==> src/rtl/key_inv_round_pkg.sv <==
`default_nettype none
// +----------------------------------------------------------------------+
// | key_inv_round_pkg : FSM states and constants shared by the forward    |
// | and inverse AES-128 round-key generators.                 Rev 1.0     |
// +----------------------------------------------------------------------+
package key_inv_round_pkg;

  typedef enum logic [2:0] {
    ST_LOAD = 3'd0,
    ST_XOR  = 3'd1,
    ST_SUB  = 3'd2,
    ST_MIX  = 3'd3,
    ST_HOLD = 3'd4,
    ST_SEND = 3'd5
  } kstate_e;

  // RotWord source rows, indexed by SubWord result row: {1,2,3,0}.
  localparam logic [3:0][1:0] ROT_ORDER = {2'd0, 2'd3, 2'd2, 2'd1};

  localparam logic [7:0] RCON_LAST = 8'h36;

  function automatic logic [4:0] cnt_inc(input logic [4:0] c);
    return (c == 5'h1F) ? c : c + 5'd1;
  endfunction

endpackage
`default_nettype wire

==> src/rtl/key_inv_round_rcon_step.sv <==
`default_nettype none
// +----------------------------------------------------------------------+
// | key_rcon_step : combinational backward step of the AES round         |
// | constant (0x1B->0x80, 0x01->0x36, otherwise x>>1).        Rev 1.0     |
// +----------------------------------------------------------------------+
module key_rcon_step
  import key_inv_round_pkg::*;
(
  input  logic [7:0] rcon_i,
  output logic [7:0] rcon_o
);

  always_comb begin
    rcon_o = {1'b0, rcon_i[7:1]};
    if (rcon_i == 8'h1B)
      rcon_o = 8'h80;
    else if (rcon_i == 8'h01)
      rcon_o = RCON_LAST;
  end

endmodule
`default_nettype wire

==> src/rtl/key_inv_round.sv <==
`default_nettype none
// +----------------------------------------------------------------------+
// | key_inv_round : one backward step of the AES-128 key schedule,       |
// | K(i) -> K(i-1), byte-serial. Option: KEY_INV_RCON_AUTO_EN.  Rev 1.0   |
// +----------------------------------------------------------------------+
module key_inv_round
  import key_inv_round_pkg::*;
#(
  parameter int SBOX_LAT = 1
) (
  input  logic       clk,
  input  logic       rst_n,
  input  logic [7:0] din,
  input  logic       enable_din,
  input  logic [7:0] rcon,
  input  logic       round_complete,
  output logic [7:0] addr_out,
  output logic       enable_sbox,
  input  logic [7:0] sbox_in,
  output logic [7:0] dout,
  output logic       enable_out,
  output logic       busy
);

  localparam logic [4:0] LAT5 = 5'(SBOX_LAT);

  kstate_e    state_q;
  logic [4:0] cnt_q;
  logic [7:0] kbuf_q [16];
  logic [7:0] rcon_q;
  logic [7:0] dout_q;
  logic [7:0] addr_q;
  logic       en_sbox_q;
  logic       en_out_q;

  logic [1:0] xcol;
  logic [1:0] req_idx;
  logic [7:0] req_addr;
  logic       cap;
  logic [1:0] cap_row;

`ifdef KEY_INV_RCON_AUTO_EN
  logic [7:0] rcon_d;
  logic       unused_rcon;
  key_rcon_step u_rcon_step (.rcon_i(rcon_q), .rcon_o(rcon_d));
  assign unused_rcon = ^rcon;
`endif

  // The buffer is updated in place: P3, P2, P1 each only read columns not yet overwritten.
  assign xcol     = 2'd3 - cnt_q[1:0];
  assign req_idx  = (state_q == ST_XOR) ? 2'd0 : cnt_q[1:0] + 2'd1;
  assign req_addr = kbuf_q[{ROT_ORDER[req_idx], 2'd3}];
  assign cap      = (state_q == ST_SUB) && (cnt_q >= LAT5) && (cnt_q < LAT5 + 5'd4);
  assign cap_row  = 2'(cnt_q - LAT5);

  always_ff @(posedge clk) begin
    case (state_q)
      ST_LOAD: if (enable_din) kbuf_q[cnt_q[3:0]] <= din;
      ST_XOR: begin
        for (int r = 0; r < 4; r++)
          kbuf_q[{2'(r), xcol}] <= kbuf_q[{2'(r), xcol}] ^ kbuf_q[{2'(r), xcol - 2'd1}];
      end
      ST_SUB:  if (cap) kbuf_q[{cap_row, 2'd0}] <= kbuf_q[{cap_row, 2'd0}] ^ sbox_in;
      ST_MIX:  kbuf_q[0] <= kbuf_q[0] ^ rcon_q;
      default: ;
    endcase
  end

  always_ff @(posedge clk or negedge rst_n) begin
    if (!rst_n) begin
      state_q   <= ST_LOAD;
      cnt_q     <= 5'd0;
      dout_q    <= 8'd0;
      addr_q    <= 8'd0;
      en_sbox_q <= 1'b0;
      en_out_q  <= 1'b0;
`ifdef KEY_INV_RCON_AUTO_EN
      rcon_q    <= RCON_LAST;
`else
      rcon_q    <= 8'd0;
`endif
    end else begin
      case (state_q)
        ST_LOAD: begin
          if (enable_din) begin
            if (cnt_q == 5'd15) begin
              state_q <= ST_XOR;
              cnt_q   <= 5'd0;
`ifndef KEY_INV_RCON_AUTO_EN
              rcon_q  <= rcon;
`endif
            end else begin
              cnt_q <= cnt_inc(cnt_q);
            end
          end
        end
        ST_XOR: begin
          // P3 is ready after the first XOR cycle, so request 0 is issued on entry to SUB.
          if (cnt_q == 5'd2) begin
            state_q   <= ST_SUB;
            cnt_q     <= 5'd0;
            en_sbox_q <= 1'b1;
            addr_q    <= req_addr;
          end else begin
            cnt_q <= cnt_inc(cnt_q);
          end
        end
        ST_SUB: begin
          if (cnt_q < 5'd3) begin
            en_sbox_q <= 1'b1;
            addr_q    <= req_addr;
          end else begin
            en_sbox_q <= 1'b0;
            addr_q    <= 8'd0;
          end
          if (cnt_q == LAT5 + 5'd3) begin
            state_q <= ST_MIX;
            cnt_q   <= 5'd0;
          end else begin
            cnt_q <= cnt_inc(cnt_q);
          end
        end
        ST_MIX: state_q <= ST_HOLD;
        ST_HOLD: begin
          if (round_complete) begin
            state_q  <= ST_SEND;
            en_out_q <= 1'b1;
            dout_q   <= kbuf_q[0];
            cnt_q    <= 5'd1;
          end
        end
        ST_SEND: begin
          if (cnt_q == 5'd16) begin
            state_q  <= ST_LOAD;
            cnt_q    <= 5'd0;
            en_out_q <= 1'b0;
            dout_q   <= 8'd0;
`ifdef KEY_INV_RCON_AUTO_EN
            rcon_q   <= rcon_d;
`endif
          end else begin
            dout_q <= kbuf_q[cnt_q[3:0]];
            cnt_q  <= cnt_inc(cnt_q);
          end
        end
        default: state_q <= ST_LOAD;
      endcase
    end
  end

  assign addr_out    = addr_q;
  assign enable_sbox = en_sbox_q;
  assign dout        = dout_q;
  assign enable_out  = en_out_q;
  assign busy        = (state_q != ST_LOAD);

endmodule
`default_nettype wire

==> config.mk <==
export PLATFORM = asap7
export DESIGN_NAME = key_inv_round
export DESIGN_NICKNAME = d
export VERILOG_FILES = /design/src/rtl/key_inv_round_pkg.sv /design/src/rtl/key_inv_round_rcon_step.sv /design/src/rtl/key_inv_round.sv
export SDC_FILE = /design/constraint.sdc
export NUM_CORES = 1
export LEC_CHECK = 0
export ABC_AREA = 1
export BUFFER_PORTS_ARGS = -buffer_cell BUFx2_ASAP7_75t_R
export CAP_MARGIN = 20
export CELL_PAD_IN_SITES_DETAIL_PLACEMENT = 0
export CELL_PAD_IN_SITES_GLOBAL_PLACEMENT = 2
export CORE_ASPECT_RATIO = 1.5
export CORE_MARGIN = 1
export CORE_UTILIZATION = 38
export CORNER = TC
export CTS_CLUSTER_SIZE = 24
export DETAILED_ROUTE_END_ITERATION = 16
export PLACE_DENSITY_LB_ADDON = 0.1
export REMOVE_ABC_BUFFERS = 1
export SKIP_CTS_REPAIR_TIMING = 1
export SYNTH_ARGS = -nofsm -noshare
export SYNTH_HDL_FRONTEND = slang
export SYNTH_SLANG_ARGS = --single-unit
==> constraint.sdc <==
# times in ps, capacitances in fF
create_clock -name clk -period 350 [get_ports clk]
set_input_delay 35 -clock clk [delete_from_list [all_inputs] [get_ports clk]]
set_output_delay 35 -clock clk [all_outputs]
set_load 5 [all_outputs]
Word-level counts from Yosys, hierarchy flattened
Memory sizes are Yosys's and may differ from the RTL's.
Index checks and enable logic that the tools add are counted.

operators by class
  add/subtract/negate cells = 5
  multiplexer cells = 49
  magnitude comparators = 4
  bitwise logic cells = 6
  equality and inequality tests = 16
  reduce and logical (&&, ||, !) cells = 16

operators with widths
  operator                                                                             number
  8-bit 2-to-1 mux                                                                     7
  8-bit bitwise XOR                                                                    6
  5-bit 2-to-1 mux                                                                     7
  8-bit one-hot mux with 2 select lines                                                2
  5-bit one-hot mux with 5 select lines                                                1
  8-bit OR reduction                                                                   3
  3-bit 2-to-1 mux                                                                     6
  3-bit one-hot mux with 6 select lines                                                1
  1-bit 2-to-1 mux                                                                     17
  4-bit 2-to-1 mux                                                                     3
  5-bit equality test, second input constant                                           2
  3-bit AND reduction                                                                  3
  2-bit inequality test, second input constant                                         4
  3-bit by 2-bit equality test with 1-bit output, second input constant                2
  3-bit equality test, second input constant                                           2
  6-bit AND reduction                                                                  1
  5-bit by 1-bit adder with 5-bit output, second input constant                        1
  5-bit by 2-bit equality test with 1-bit output, second input constant                1
  5-bit by 3-bit equality test with 1-bit output, second input constant                1
  5-bit by 4-bit equality test with 1-bit output, second input constant                1
  5-bit by 1-bit greater-or-equal comparator with 1-bit output, second input constant  1
  5-bit by 2-bit less-than comparator with 1-bit output, second input constant         1
  5-bit by 3-bit less-than comparator with 1-bit output, second input constant         1
  5-bit nonzero test                                                                   1
  14 further kinds                                                                     21

storage, ports and cells
  register bits = 34
  RAM bits = 128
  memories = 1
  word-level logic and storage cells = 104

memory list
  name    words  width  read ports  clocked after memory_dff  write ports  line                 text
  kbuf_q  16     8      12          0                         4            key_inv_round.sv:29  logic [7:0] kbuf_q [16];

Depth between registers and ports, before layout
Gate-level depths: netlist (run 1).

  depth after elaboration = 9
  mapped depth = 12
  depth with buffers taken out = 11

Worst setup path before layout (run 1)
No wires, ideal clock.

  path kind = register to register
  from = reg state_q[0]
  to = mem kbuf_q[12][0]
  arrival = 347.3 ps
  cell stages (with the launch flop) = 10
  setup slack = -18.1 ps
  buffers on the path = 1
  required time = 329.2 ps
  cells stage by stage = DFFASRHQNx1 > INVx1 > AND3x1 > BUFx4f > OAI21x1 > NAND2x2 > NOR2x1 > AOI21x1 > AOI21x1 > NAND2x1

RTL lines
  item                      line                  text
  start: declaration        key_inv_round.sv:27   kstate_e state_q;
  start signal: assignment  key_inv_round.sv:71   state_q <= ST_LOAD;
  start signal: assignment  key_inv_round.sv:87   state_q <= ST_XOR;
  start signal: assignment  key_inv_round.sv:100  state_q <= ST_SUB;
  end: declaration          key_inv_round.sv:29

==> results of run 1 <==
-- state kept, by name (all words and copies together) (netlist names) --
name / cells
state_q: 3
enable_sbox: 1
dout: 8
addr_out: 8
cnt_q: 5
kbuf_q: 128
enable_out: 1
rcon_q: 8
-- layout make-up --
type                    instances  area, um2  area share
clock buffers                  24       7.06      0.0285
well taps                     210       6.12      0.0247
tie cells                      34       1.49     0.00600
flip-flops and latches        162       50.2       0.203
clock inverters                 8      0.714     0.00288
multi-input cells            1271        140       0.565
inverters                     199       9.07      0.0366
repair buffers                312       33.2       0.134
-- power breakdown --
| part | leakage (nW) | switching, mW | internal, mW | total, mW |
|---|---|---|---|---|
| Sequential | 34.5 | 0.0726 | 0.717 | 0.790 |
| Clock | 11.9 | 0.266 | 0.440 | 0.705 |
| Combinational | 194 | 1.55 | 0.982 | 2.53 |
-- final timing paths --
kind                             start             to  slack (ps)  depth (start not counted)
max in group asynchronous        rst_n    addr_out[3]         258                          4
min reg2reg                addr_out[4]    addr_out[4]          62                          1
max                           cnt_q[0]  kbuf_q[15][1]         -14                         12
min                              rst_n        dout[3]           2                          3
max reg2reg                   cnt_q[0]  kbuf_q[15][1]         -14                         12
min in group clk               rcon[2]      rcon_q[2]          10                          4
-- worst min-delay path: cells and delay by family --
family	cells	cell delay, ps
buf+inv	3	88
-- logic make-up (layout without fill, tap and decap cells) --
group,Yosys count,in the layout,synth area share
other,1,34,0.000212
AO/OA/AOI/OAI,632,632,0.344
XOR/XNOR,12,12,0.00949
buffers and inverters,299,543,0.0870
AND/OR/NAND/NOR,627,627,0.316
flip-flops,162,162,0.244
-- synthesized netlist by cell type, drive strengths merged, types with 2 or more instances --
cell type    n
OR3         13
NOR3         6
OAI22        5
OAI21      178
OR2         21
DFFASRHQN   34
NAND2      253
AO32         2
NOR2       176
AND2        50
AND3        27
DFFHQN     128
INV        199
AOI21      252
OA21        28
OA211        5
AO22        16
BUF        100
AOI22       22
NAND3       78
XOR2         3
AND4         2
XNOR2        9
AO21       124
-- stage by stage --
step	utilization	setup slack (ps)	TNS, ps	hold slack, ps
after floorplan	-	-1048	-132993	13.8
after global placement	0.431	-5.86	-215	62.3
after detailed placement	0.431	-8.15	-473	62.4
after CTS	0.445	-8.60	-416	-28.3
after global routing	0.461	-21.3	-1687	4.58
final	0.461	-13.6	-699	2.29
-- layer usage --
metal / global-route usage / part of all wire / vias to the layer above
M6: 0 / 0 / 0
M3: 0.253 / 0.53 / 588
M4: 0.0211 / 0.058 / 65
M5: 0.0180 / 0.014 / 0
M2: 0.263 / 0.40 / 9356
M1: - / - / 6204
M7: 0 / 0 / -
==> metrics.md, run 1 <==
| Metric | Value |
|---|---|
| Data required time at the worst endpoint | 416 ps |
| Maximum VDD drop | 8060 uV |
| Count of cell types in the netlist | 37 |
| Area of the die | about 640 um2 |
| Count of fill cells added during filler insertion | 2895 |
| Ratio of routed vias to standard cells | ~7.3 |
| Total power density per cell area | 16200 nW/um2 |
| Global router's overall resource usage | 0.115 |
| Buf/Inv on CP | 4 |
| Final GP Congestion | 0.587 |
| Core Region | around 540 um2 |
| Top-level port count | 47 |
| Top cells by area, synth | DFFHQNx1_ASAP7_75t_R, AOI21x1_ASAP7_75t_R, OAI21x1_ASAP7_75t_R |
| Post-detailed-placement cell area | 232 um2 |
| Clock Path Buffers | 2 |
| WL final | 6120 um |
| Number of placed cells counting well taps | 2132 |
| Share of the clock period used by the worst path after layout | 1.04 |
| Via count of the first global-routing pass | 14.4k |
| Worst skew pair latency | 84 ps |
| Area growth from synthesis to final layout | 20.4% |
| Final-report hold violation count | 0 |
| First-pass iteration count of the detailed router | 4 |
| Final Critical Period | 364 ps |
| Row count | ~110 |
| Synth top area share | 0.181 |
| Total Power Consumption | 4.02 mW |
| Signal arrival time at the worst endpoint | 430 ps |
| Antenna viol nets, final | 0 |
| Effective utilization at floorplan | 0.383 |
| Cells traversed along the worst timing path | BUFx6f, BUFx12f, XOR2x2, BUFx6f, OAI21x1, NAND2x1, AND2x2, OAI21x1, AOI21x1, BUFx6f, NAND3x1, NAND2x1 |
| GRT overflow | 0 |
| Post-Synthesis Mean Instance Area | 0.119 um2 |
| NumNets Final | 2025 |
| Worst min-delay path class | input port to asynchronous set/reset pin |
| Deepest level of the CTS H-tree | 4 |
| Post-layout worst setup margin | -13.6 ps |
| Worst slew pin tran | 175 ps |
| Number of CTS-inserted buffers | 17 |
| Crit Path Category | flip-flop to flip-flop |
| DR WL M4 | 352 um |
| Static Leak | 240 nW |
| Critical path's largest stage delay | 65 ps |
| Violated checks | setup timing |
| Status | complete, but fails checks |
| Yosys warning total | 1 |
| Total non-filler cell area in the finished layout | 248 um2 |
| Mean routed wirelength per cell | approximately 2.8 um |
| Most common cell after layout, fill and taps aside | AOI21x1_ASAP7_75t_R |
| Proportion of synthesized chip area in sequential cells | 0.244 |
| Chip Height | approximately 30 um |
| Global-route wire length before repair | 8770 um |
| Yosys top cell by area | DFFHQNx1_ASAP7_75t_R |
| Post-synthesis instance area | 206 um2 |
| Commonest cells after routing, fill and taps aside | AOI21x1_ASAP7_75t_R, NAND2x1_ASAP7_75t_R, INVx1_ASAP7_75t_R, OAI21x1_ASAP7_75t_R, NOR2x1_ASAP7_75t_R |
| I/O Buffers | 46 |
| Die width | 21.0 um |
| Sinks on the clock net | 162 |
| Maximum operating frequency | 2.75 GHz |
| Number of DRC violations after detailed routing | 0 |
| Worst setup skew after layout | ~7.7 ps |
| CP Capture Type | flip-flop |
| Max-capacitance violation count | 0 |
| Top flip-flop cell by instance count after synthesis | DFFHQNx1_ASAP7_75t_R |
| Number of setup violations in the final report | 100 |
| Critical path launch point type | flip-flop |
| Post-synthesis register bit count | roughly 160 |
| CTS tree | done |
| Final cell count without fillers | approximately 2.2k |
| Share of flip-flops with an asynchronous set or reset after synthesis | 0.210 |
| Clock root buffer master | BUFx8_ASAP7_75t_R |
| Wire length on M2 | roughly 2400 um |
| HPWL after detailed placement | 4630 um |
| Pins over their slew limit | 0 |
| Slowest stage cell, crit path | DFFASRHQNx1_ASAP7_75t_R |
| # diodes | 0 |
| Crit-path leading delay family | buffers and inverters |
| Routed vias | ~16k |
| Dominant cell type by count on the critical path | BUFx6f_ASAP7_75t_R |
| Slew headroom | 0.453 |
| M3 wire len | 3250 um |
| Share of post-route cells with drive strength above 1 | 0.281 |
| Drt initial violations | 218 |
| Largest fanout on the critical path | 7 |
| Clock-pin transition on the worst setup and hold timing paths | 15 ps |
| RSZ-0062 raised after global routing | true |
| Largest net degree at the start of global routing | 44 |
| Cell count after synthesis | 1733 |
Power figures use the tool's default switching activity.
==> run 2: changes to the inputs <==
--- a/config.mk
+++ b/config.mk
@@ -8,11 +8,11 @@
 export ABC_AREA = 1
 export BUFFER_PORTS_ARGS = -buffer_cell BUFx2_ASAP7_75t_R
 export CAP_MARGIN = 20
-export CELL_PAD_IN_SITES_DETAIL_PLACEMENT = 0
-export CELL_PAD_IN_SITES_GLOBAL_PLACEMENT = 2
+export CELL_PAD_IN_SITES_DETAIL_PLACEMENT = 1
+export CELL_PAD_IN_SITES_GLOBAL_PLACEMENT = 1
 export CORE_ASPECT_RATIO = 1.5
 export CORE_MARGIN = 1
-export CORE_UTILIZATION = 38
+export CORE_UTILIZATION = 45
 export CORNER = TC
 export CTS_CLUSTER_SIZE = 24
 export DETAILED_ROUTE_END_ITERATION = 16
==> run 2 against run 1 <==
Compared with the run above:
- the flow still finishes with violations (setup timing)
- wire length barely moved
- register-to-register slack barely moved
- utilization rose by 8.6 points
- combinational power about the same
- flip-flop and latch count stayed put
- highest routed layer unchanged
- sequential share of layout area increased by 0.085 points
- hold slack improved by 5.7 ps
- via count up 1.3%
- critical endpoint is now kbuf_q[10][0]
- total power increased by 0.16%
- clock power up 3.8%
- first-iteration DRC count shrank 14%
- die area is 14% lower
- largest cell class unchanged
==> metrics.md, run 2 (same netlist as run 1, synthesis figures left out) <==
| Metric | Value |
|---|---|
| Final GP Congestion | 0.575 |
| Ratio of routed vias to standard cells | 7.53 |
| Largest fanout on the critical path | 27 |
| Final cell count without fillers | 2180 |
| Clock Path Buffers | 2 |
| Dominant cell type by count on the critical path | OAI21x1_ASAP7_75t_R |
| Most common cell after layout, fill and taps aside | AOI21x1_ASAP7_75t_R |
| Flip-flop count of the largest register, all copies and words added | around 130 |
| Reg with most FFs | kbuf_q |
| Signal arrival time at the worst endpoint | 428 ps |
| Area of the die | 549 um2 |
| Worst skew pair latency | 83 ps |
| Clock-pin transition on the worst setup and hold timing paths | 14 ps |
| WL final | roughly 6100 um |
| Total power density per cell area | 16300 nW/um2 |
| Static Leak | approximately 240 nW |
| I/O Buffers | 46 |
| Top-level port count | 47 |
| Share of post-route cells with drive strength above 1 | 0.281 |
| # diodes | 0 |
| Area growth from synthesis to final layout | 19.9% |
| Maximum VDD drop | 7290 uV |
| Setup TNS | -992 ps |
| Global-route wire length before repair | 8860 um |
| Global router's overall resource usage | 0.133 |
| Critical path launch point type | flip-flop |
| Core Region | 451 um2 |
| Setup slack after placement | -18.9 ps |
| Crit-path leading delay family | buffers and inverters |
| Cells traversed along the worst timing path | BUFx6f, BUFx3, BUFx12f, AND2x2, OAI21x1, NAND2x1, AND2x2, OAI21x1, AOI21x1, BUFx6f, NAND2x1, OAI21x1 |
| Final Critical Period | 364 ps |
| Final-report hold violation count | 0 |
| Clock root buffer master | BUFx8_ASAP7_75t_R |
| RSZ-0062 raised after global routing | true |
| Number of CTS-inserted buffers | 17 |
| Routed vias | 16.4k |
| Buf/Inv on CP | 4 |
| CTS tree | done |
| Drt initial violations | 188 |
| Number of setup violations in the final report | between 100 and 150 |
| Slowest stage cell, crit path | DFFASRHQNx1_ASAP7_75t_R |
| Via count of the first global-routing pass | 15.5k |
| Row count | 96 |
| Mean routed wirelength per cell | 2.81 um |
| Commonest cells after routing, fill and taps aside | AOI21x1_ASAP7_75t_R, NAND2x1_ASAP7_75t_R, INVx1_ASAP7_75t_R, OAI21x1_ASAP7_75t_R, NOR2x1_ASAP7_75t_R |
| Slew headroom | 0.452 |
| Max-capacitance violation count | 0 |
| HPWL after detailed placement | 4530 um |
| Share of the clock period used by the worst path after layout | 1.04 |
| Pins over their slew limit | 0 |
| Chip Height | 28.2 um |
| Maximum operating frequency | 2.75 GHz |
| Antenna viol nets, final | 0 |
| Worst setup skew after layout | around 7.4 ps |
| Sinks on the clock net | 162 |
| Crit Path Category | flip-flop to flip-flop |
| Effective utilization at floorplan | 0.457 |
| Deepest level of the CTS H-tree | 4 |
| Post-layout worst setup margin | -14.2 ps |
| Number of placed cells counting well taps | 2104 |
| Worst slew pin tran | 175 ps |
| GRT overflow | 0 |
| NumNets Final | 2003 |
| Die width | 19.5 um |
| First-pass iteration count of the detailed router | 4 |
| Worst hold margin | 7.95 ps |
| Violated checks | setup timing |
| Critical path's largest stage delay | 65 ps |
| Number of DRC violations after detailed routing | 0 |
| Worst min-delay path class | input port to asynchronous set/reset pin |
| Largest net degree at the start of global routing | 35 |
| Data required time at the worst endpoint | 414 ps |
| CP Capture Type | flip-flop |
| Status | complete, but fails checks |
[run 2: worst paths after layout]
check                           endpoint  cells past startpoint  slack (ps)   startpoint
hold / removal                   dout[1]                      3           8        rst_n
setup reg to reg           kbuf_q[10][0]                     12         -14     cnt_q[0]
min in group clk               rcon_q[1]                      4          10      rcon[1]
setup / recovery           kbuf_q[10][0]                     12         -14     cnt_q[0]
hold reg to reg              addr_out[4]                      1          58  addr_out[4]
max in group asynchronous      rcon_q[3]                      4         255        rst_n
[run 2: stage by stage]
step           area, um2   util  power (mW)
2_1_floorplan        198      -        2.56
3_3_place_gp         230  0.510        3.19
3_5_place_dp         230  0.510        3.21
4_1_cts              238  0.528        3.94
5_1_grt              247  0.548        4.15
6_report             247  0.548        4.03
[run 2: power breakdown]
group	total [mW]	switching (mW)	internal, mW
logic	2.51	1.56	0.948
registers	0.792	0.0744	0.718
clock network	0.732	0.266	0.466
total	4.03	1.90	2.13
[run 2: final cells by class]
cell class	count	area, um2
inverters	199	9.04
flip-flops and latches	162	50.2
tie cells	34	1.49
fillers	3309	204
repair buffers	290	31.2
clock inverters	6	0.569
clock buffers	26	7.54
multi-input cells	1271	141
well taps	192	5.60
[run 2: worst register-to-register path, stage delays in order, from the launching register on]
cell,delay [ps]
DFFASRHQNx1_ASAP7_75t_R,65
BUFx6f_ASAP7_75t_R,29
BUFx3_ASAP7_75t_R,29
BUFx12f_ASAP7_75t_R,23
AND2x2_ASAP7_75t_R,49
OAI21x1_ASAP7_75t_R,11
NAND2x1_ASAP7_75t_R,22
AND2x2_ASAP7_75t_R,26
OAI21x1_ASAP7_75t_R,10
AOI21x1_ASAP7_75t_R,18
BUFx6f_ASAP7_75t_R,30
NAND2x1_ASAP7_75t_R,23
OAI21x1_ASAP7_75t_R,13
[run 2: metal layers]
layer	vias to the layer above	GRT usage	wire length, um
M1	6155	-	-
M2	9538	0.276	2180
M3	666	0.318	3470
M4	62	0.0152	372
M5	0	0.0238	95
M6	0	0	0
M7	-	0	0
==> run 3: changes to the inputs <==
--- a/config.mk
+++ b/config.mk
@@ -8,15 +8,13 @@
 export ABC_AREA = 1
 export BUFFER_PORTS_ARGS = -buffer_cell BUFx2_ASAP7_75t_R
 export CAP_MARGIN = 20
-export CELL_PAD_IN_SITES_DETAIL_PLACEMENT = 1
-export CELL_PAD_IN_SITES_GLOBAL_PLACEMENT = 1
 export CORE_ASPECT_RATIO = 1.5
 export CORE_MARGIN = 1
 export CORE_UTILIZATION = 45
 export CORNER = TC
 export CTS_CLUSTER_SIZE = 24
 export DETAILED_ROUTE_END_ITERATION = 16
-export PLACE_DENSITY_LB_ADDON = 0.1
+export PLACE_DENSITY = 0.65
 export REMOVE_ABC_BUFFERS = 1
 export SKIP_CTS_REPAIR_TIMING = 1
 export SYNTH_ARGS = -nofsm -noshare
==> run 3 against run 2 <==
Compared with the run above:
- the flow still finishes with violations (setup timing)
- critical path depth unchanged
- critical endpoint is now kbuf_q[5][0]
- largest power group unchanged
- via count increased by 0.60%
- design area about the same
- first-iteration DRC count increased by 43%
- die area unchanged
- clock skew decreased by 0.27 ps
==> metrics.md, run 3 (same netlist as run 1, synthesis figures left out) <==
| Metric | Value |
|---|---|
| Critical path launch point type | flip-flop |
| Most common cell after layout, fill and taps aside | AOI21x1_ASAP7_75t_R |
| Cells traversed along the worst timing path | BUFx6f, NAND2x2, XOR2x1, NAND2x2, BUFx3, OAI21x1, BUFx6f, NOR2x2, AOI21x1, BUFx6f, AOI21x1, NAND2x2 |
| Routed vias | 16.5k |
| Total power density per cell area | 16200 nW/um2 |
| GRT overflow | 0 |
| Crit Path Category | flip-flop to flip-flop |
| Largest net degree at the start of global routing | 35 |
| HPWL after detailed placement | 4420 um |
| I/O Buffers | 46 |
| Ratio of routed vias to standard cells | 7.52 |
| Die width | 19.5 um |
| First-pass iteration count of the detailed router | 6 |
| Number of DRC violations after detailed routing | 0 |
| Most utilized layer in the global route result | M3 |
| NumNets Final | 2020 |
| # diodes | 0 |
| Area of the die | 549 um2 |
| Slowest stage cell, crit path | DFFASRHQNx1_ASAP7_75t_R |
| CP Capture Type | flip-flop |
| Number of setup violations in the final report | 130 |
| Worst skew pair latency | 82 ps |
| Final GP Congestion | 0.612 |
| Clock Power Share | 0.157 |
| Signal arrival time at the worst endpoint | 437 ps |
| Number of placed cells counting well taps | between 2k and 2.5k |
| Largest fanout on the critical path | 8 |
| Clock root buffer master | BUFx8_ASAP7_75t_R |
| Maximum VDD drop | 6240 uV |
| Reg with most FFs | kbuf_q |
| Internal power summed over all cells | 2.09 mW |
| Drt initial violations | 268 |
| Static Leak | 239 nW |
| Number of CTS-inserted buffers | 17 |
| Clock-pin transition on the worst setup and hold timing paths | 14 ps |
| M3 wire len | 3280 um |
| Final cell count without fillers | 2197 |
| Switching pwr | 1.90 mW |
| RSZ-0062 raised after global routing | true |
| GRT M3 Usage | 0.296 |
| Chip Height | 28.2 um |
| Post-layout util | 0.548 |
| M2 usage in global routing | 0.254 |
| Via count of the first global-routing pass | 14.5k |
| Buf/Inv on CP | 4 |
| Setup TNS | -1728 ps |
| Setup slack after placement | -17.9 ps |
| Critical path's largest stage delay | 81 ps |
| Sinks on the clock net | 162 |
| Area growth from synthesis to final layout | 19.9% |
| Logic depth of the worst setup path including buffers | 12 |
| Max-capacitance violation count | 0 |
| Part of the total power dissipated in combinational logic | 0.645 |
| Global router's overall resource usage | 0.124 |
| Row count | 96 |
| Pins over their slew limit | 0 |
| Wire length on M2 | 1870 um |
| CTS tree | done |
| Commonest cells after routing, fill and taps aside | AOI21x1_ASAP7_75t_R, NAND2x1_ASAP7_75t_R, INVx1_ASAP7_75t_R, OAI21x1_ASAP7_75t_R, NOR2x1_ASAP7_75t_R |
| Worst Reg2Reg Path Length in Cells | 12 |
| Maximum operating frequency | 2.69 GHz |
| Top-level port count | 47 |
| Sequential Power Share | 0.198 |
| Final Critical Period | 371 ps |
| Final-report hold violation count | 0 |
| Mean routed wirelength per cell | roughly 2.6 um |
| Flip-flop count of the largest register, all copies and words added | around 130 |
| Share of post-route cells with drive strength above 1 | 0.283 |
| Violated checks | setup timing |
| Share of the clock period used by the worst path after layout | 1.06 |
| Status | complete, but fails checks |
| Effective utilization at floorplan | 0.457 |
| Post-layout worst setup margin | -21.4 ps |
| Worst setup skew after layout | 7.09 ps |
| Global-route wire length before repair | 8310 um |
| DR WL M4 | 494 um |
| WL final | ~5800 um |
| Clock Path Buffers | 2 |
| Routing usage on M4 | 0.0168 |
| Slew headroom | 0.490 |
| Antenna viol nets, final | 0 |
| Data required time at the worst endpoint | 415 ps |
| Worst min-delay path class | input port to asynchronous set/reset pin |
| Deepest level of the CTS H-tree | 4 |
| Worst slew pin tran | approximately 160 ps |
| Crit-path leading delay family | buffers and inverters |
| Core Region | ~450 um2 |
| Sw frac | 0.476 |
| Total Power Consumption | 4.00 mW |
[run 3: cell count changes in the layout (fill, tap and decap cells not counted), sizes merged]
cell  change
INV       +7
BUF      +10
[run 3: final cells by class]
cell class,count,area (um2)
Multi-Input combinational cell,1271,141
Timing Repair inverter,1,0.0583
Clock buffer,20,5.82
Fill cell,2327,204
Inverter,199,9.01
Clock inverter,12,1.01
Sequential cell,162,50.2
Tie cell,34,1.49
Tap cell,192,5.60
Timing Repair Buffer,306,32.9
[run 3: power groups by stage]
stage,sequential [mW],clock (mW),combinational [mW]
floorplan,0.874,0,1.68
global route,0.798,0.646,2.66
global placement,0.808,0,2.39
detailed placement,0.809,0,2.41
finish,0.793,0.628,2.58
CTS,0.793,0.628,2.42
[run 3: metrics by stage]
step | area (um2) | hold WS, ps
global placement | 230 | 59.8
finish | 247 | 2.59
CTS | 237 | -26.9
global route | 247 | 2.16
detailed placement | 230 | 60.0
floorplan | 198 | 13.8
[run 3: worst paths after layout]
check                                  from      endpoint  slack, ps
min in group clk                    rcon[7]     rcon_q[7]         11
worst min register to register  addr_out[4]   addr_out[4]         60
worst max-delay path               cnt_q[0]  kbuf_q[5][0]        -21
max in group asynchronous             rst_n   addr_out[5]        255
worst max register to register     cnt_q[0]  kbuf_q[5][0]        -21
worst min-delay path                  rst_n     rcon_q[5]          3
[run 3: metal layers]
metal | part of all wire | vias up
M1 | - | 6188
M2 | 0.32 | 9306
M3 | 0.57 | 933
M4 | 0.086 | 92
M5 | 0.020 | 0
M6 | 0 | 0
M7 | 0 | -
[run 3: worst register-to-register path: cells and delay by family, from the launching register on]
family | cells | stage delay [ps]
flops | 1 | 81
simple gates | 4 | 72
buf+inv | 4 | 108
xor+xnor | 1 | 30
compound gates | 3 | 66
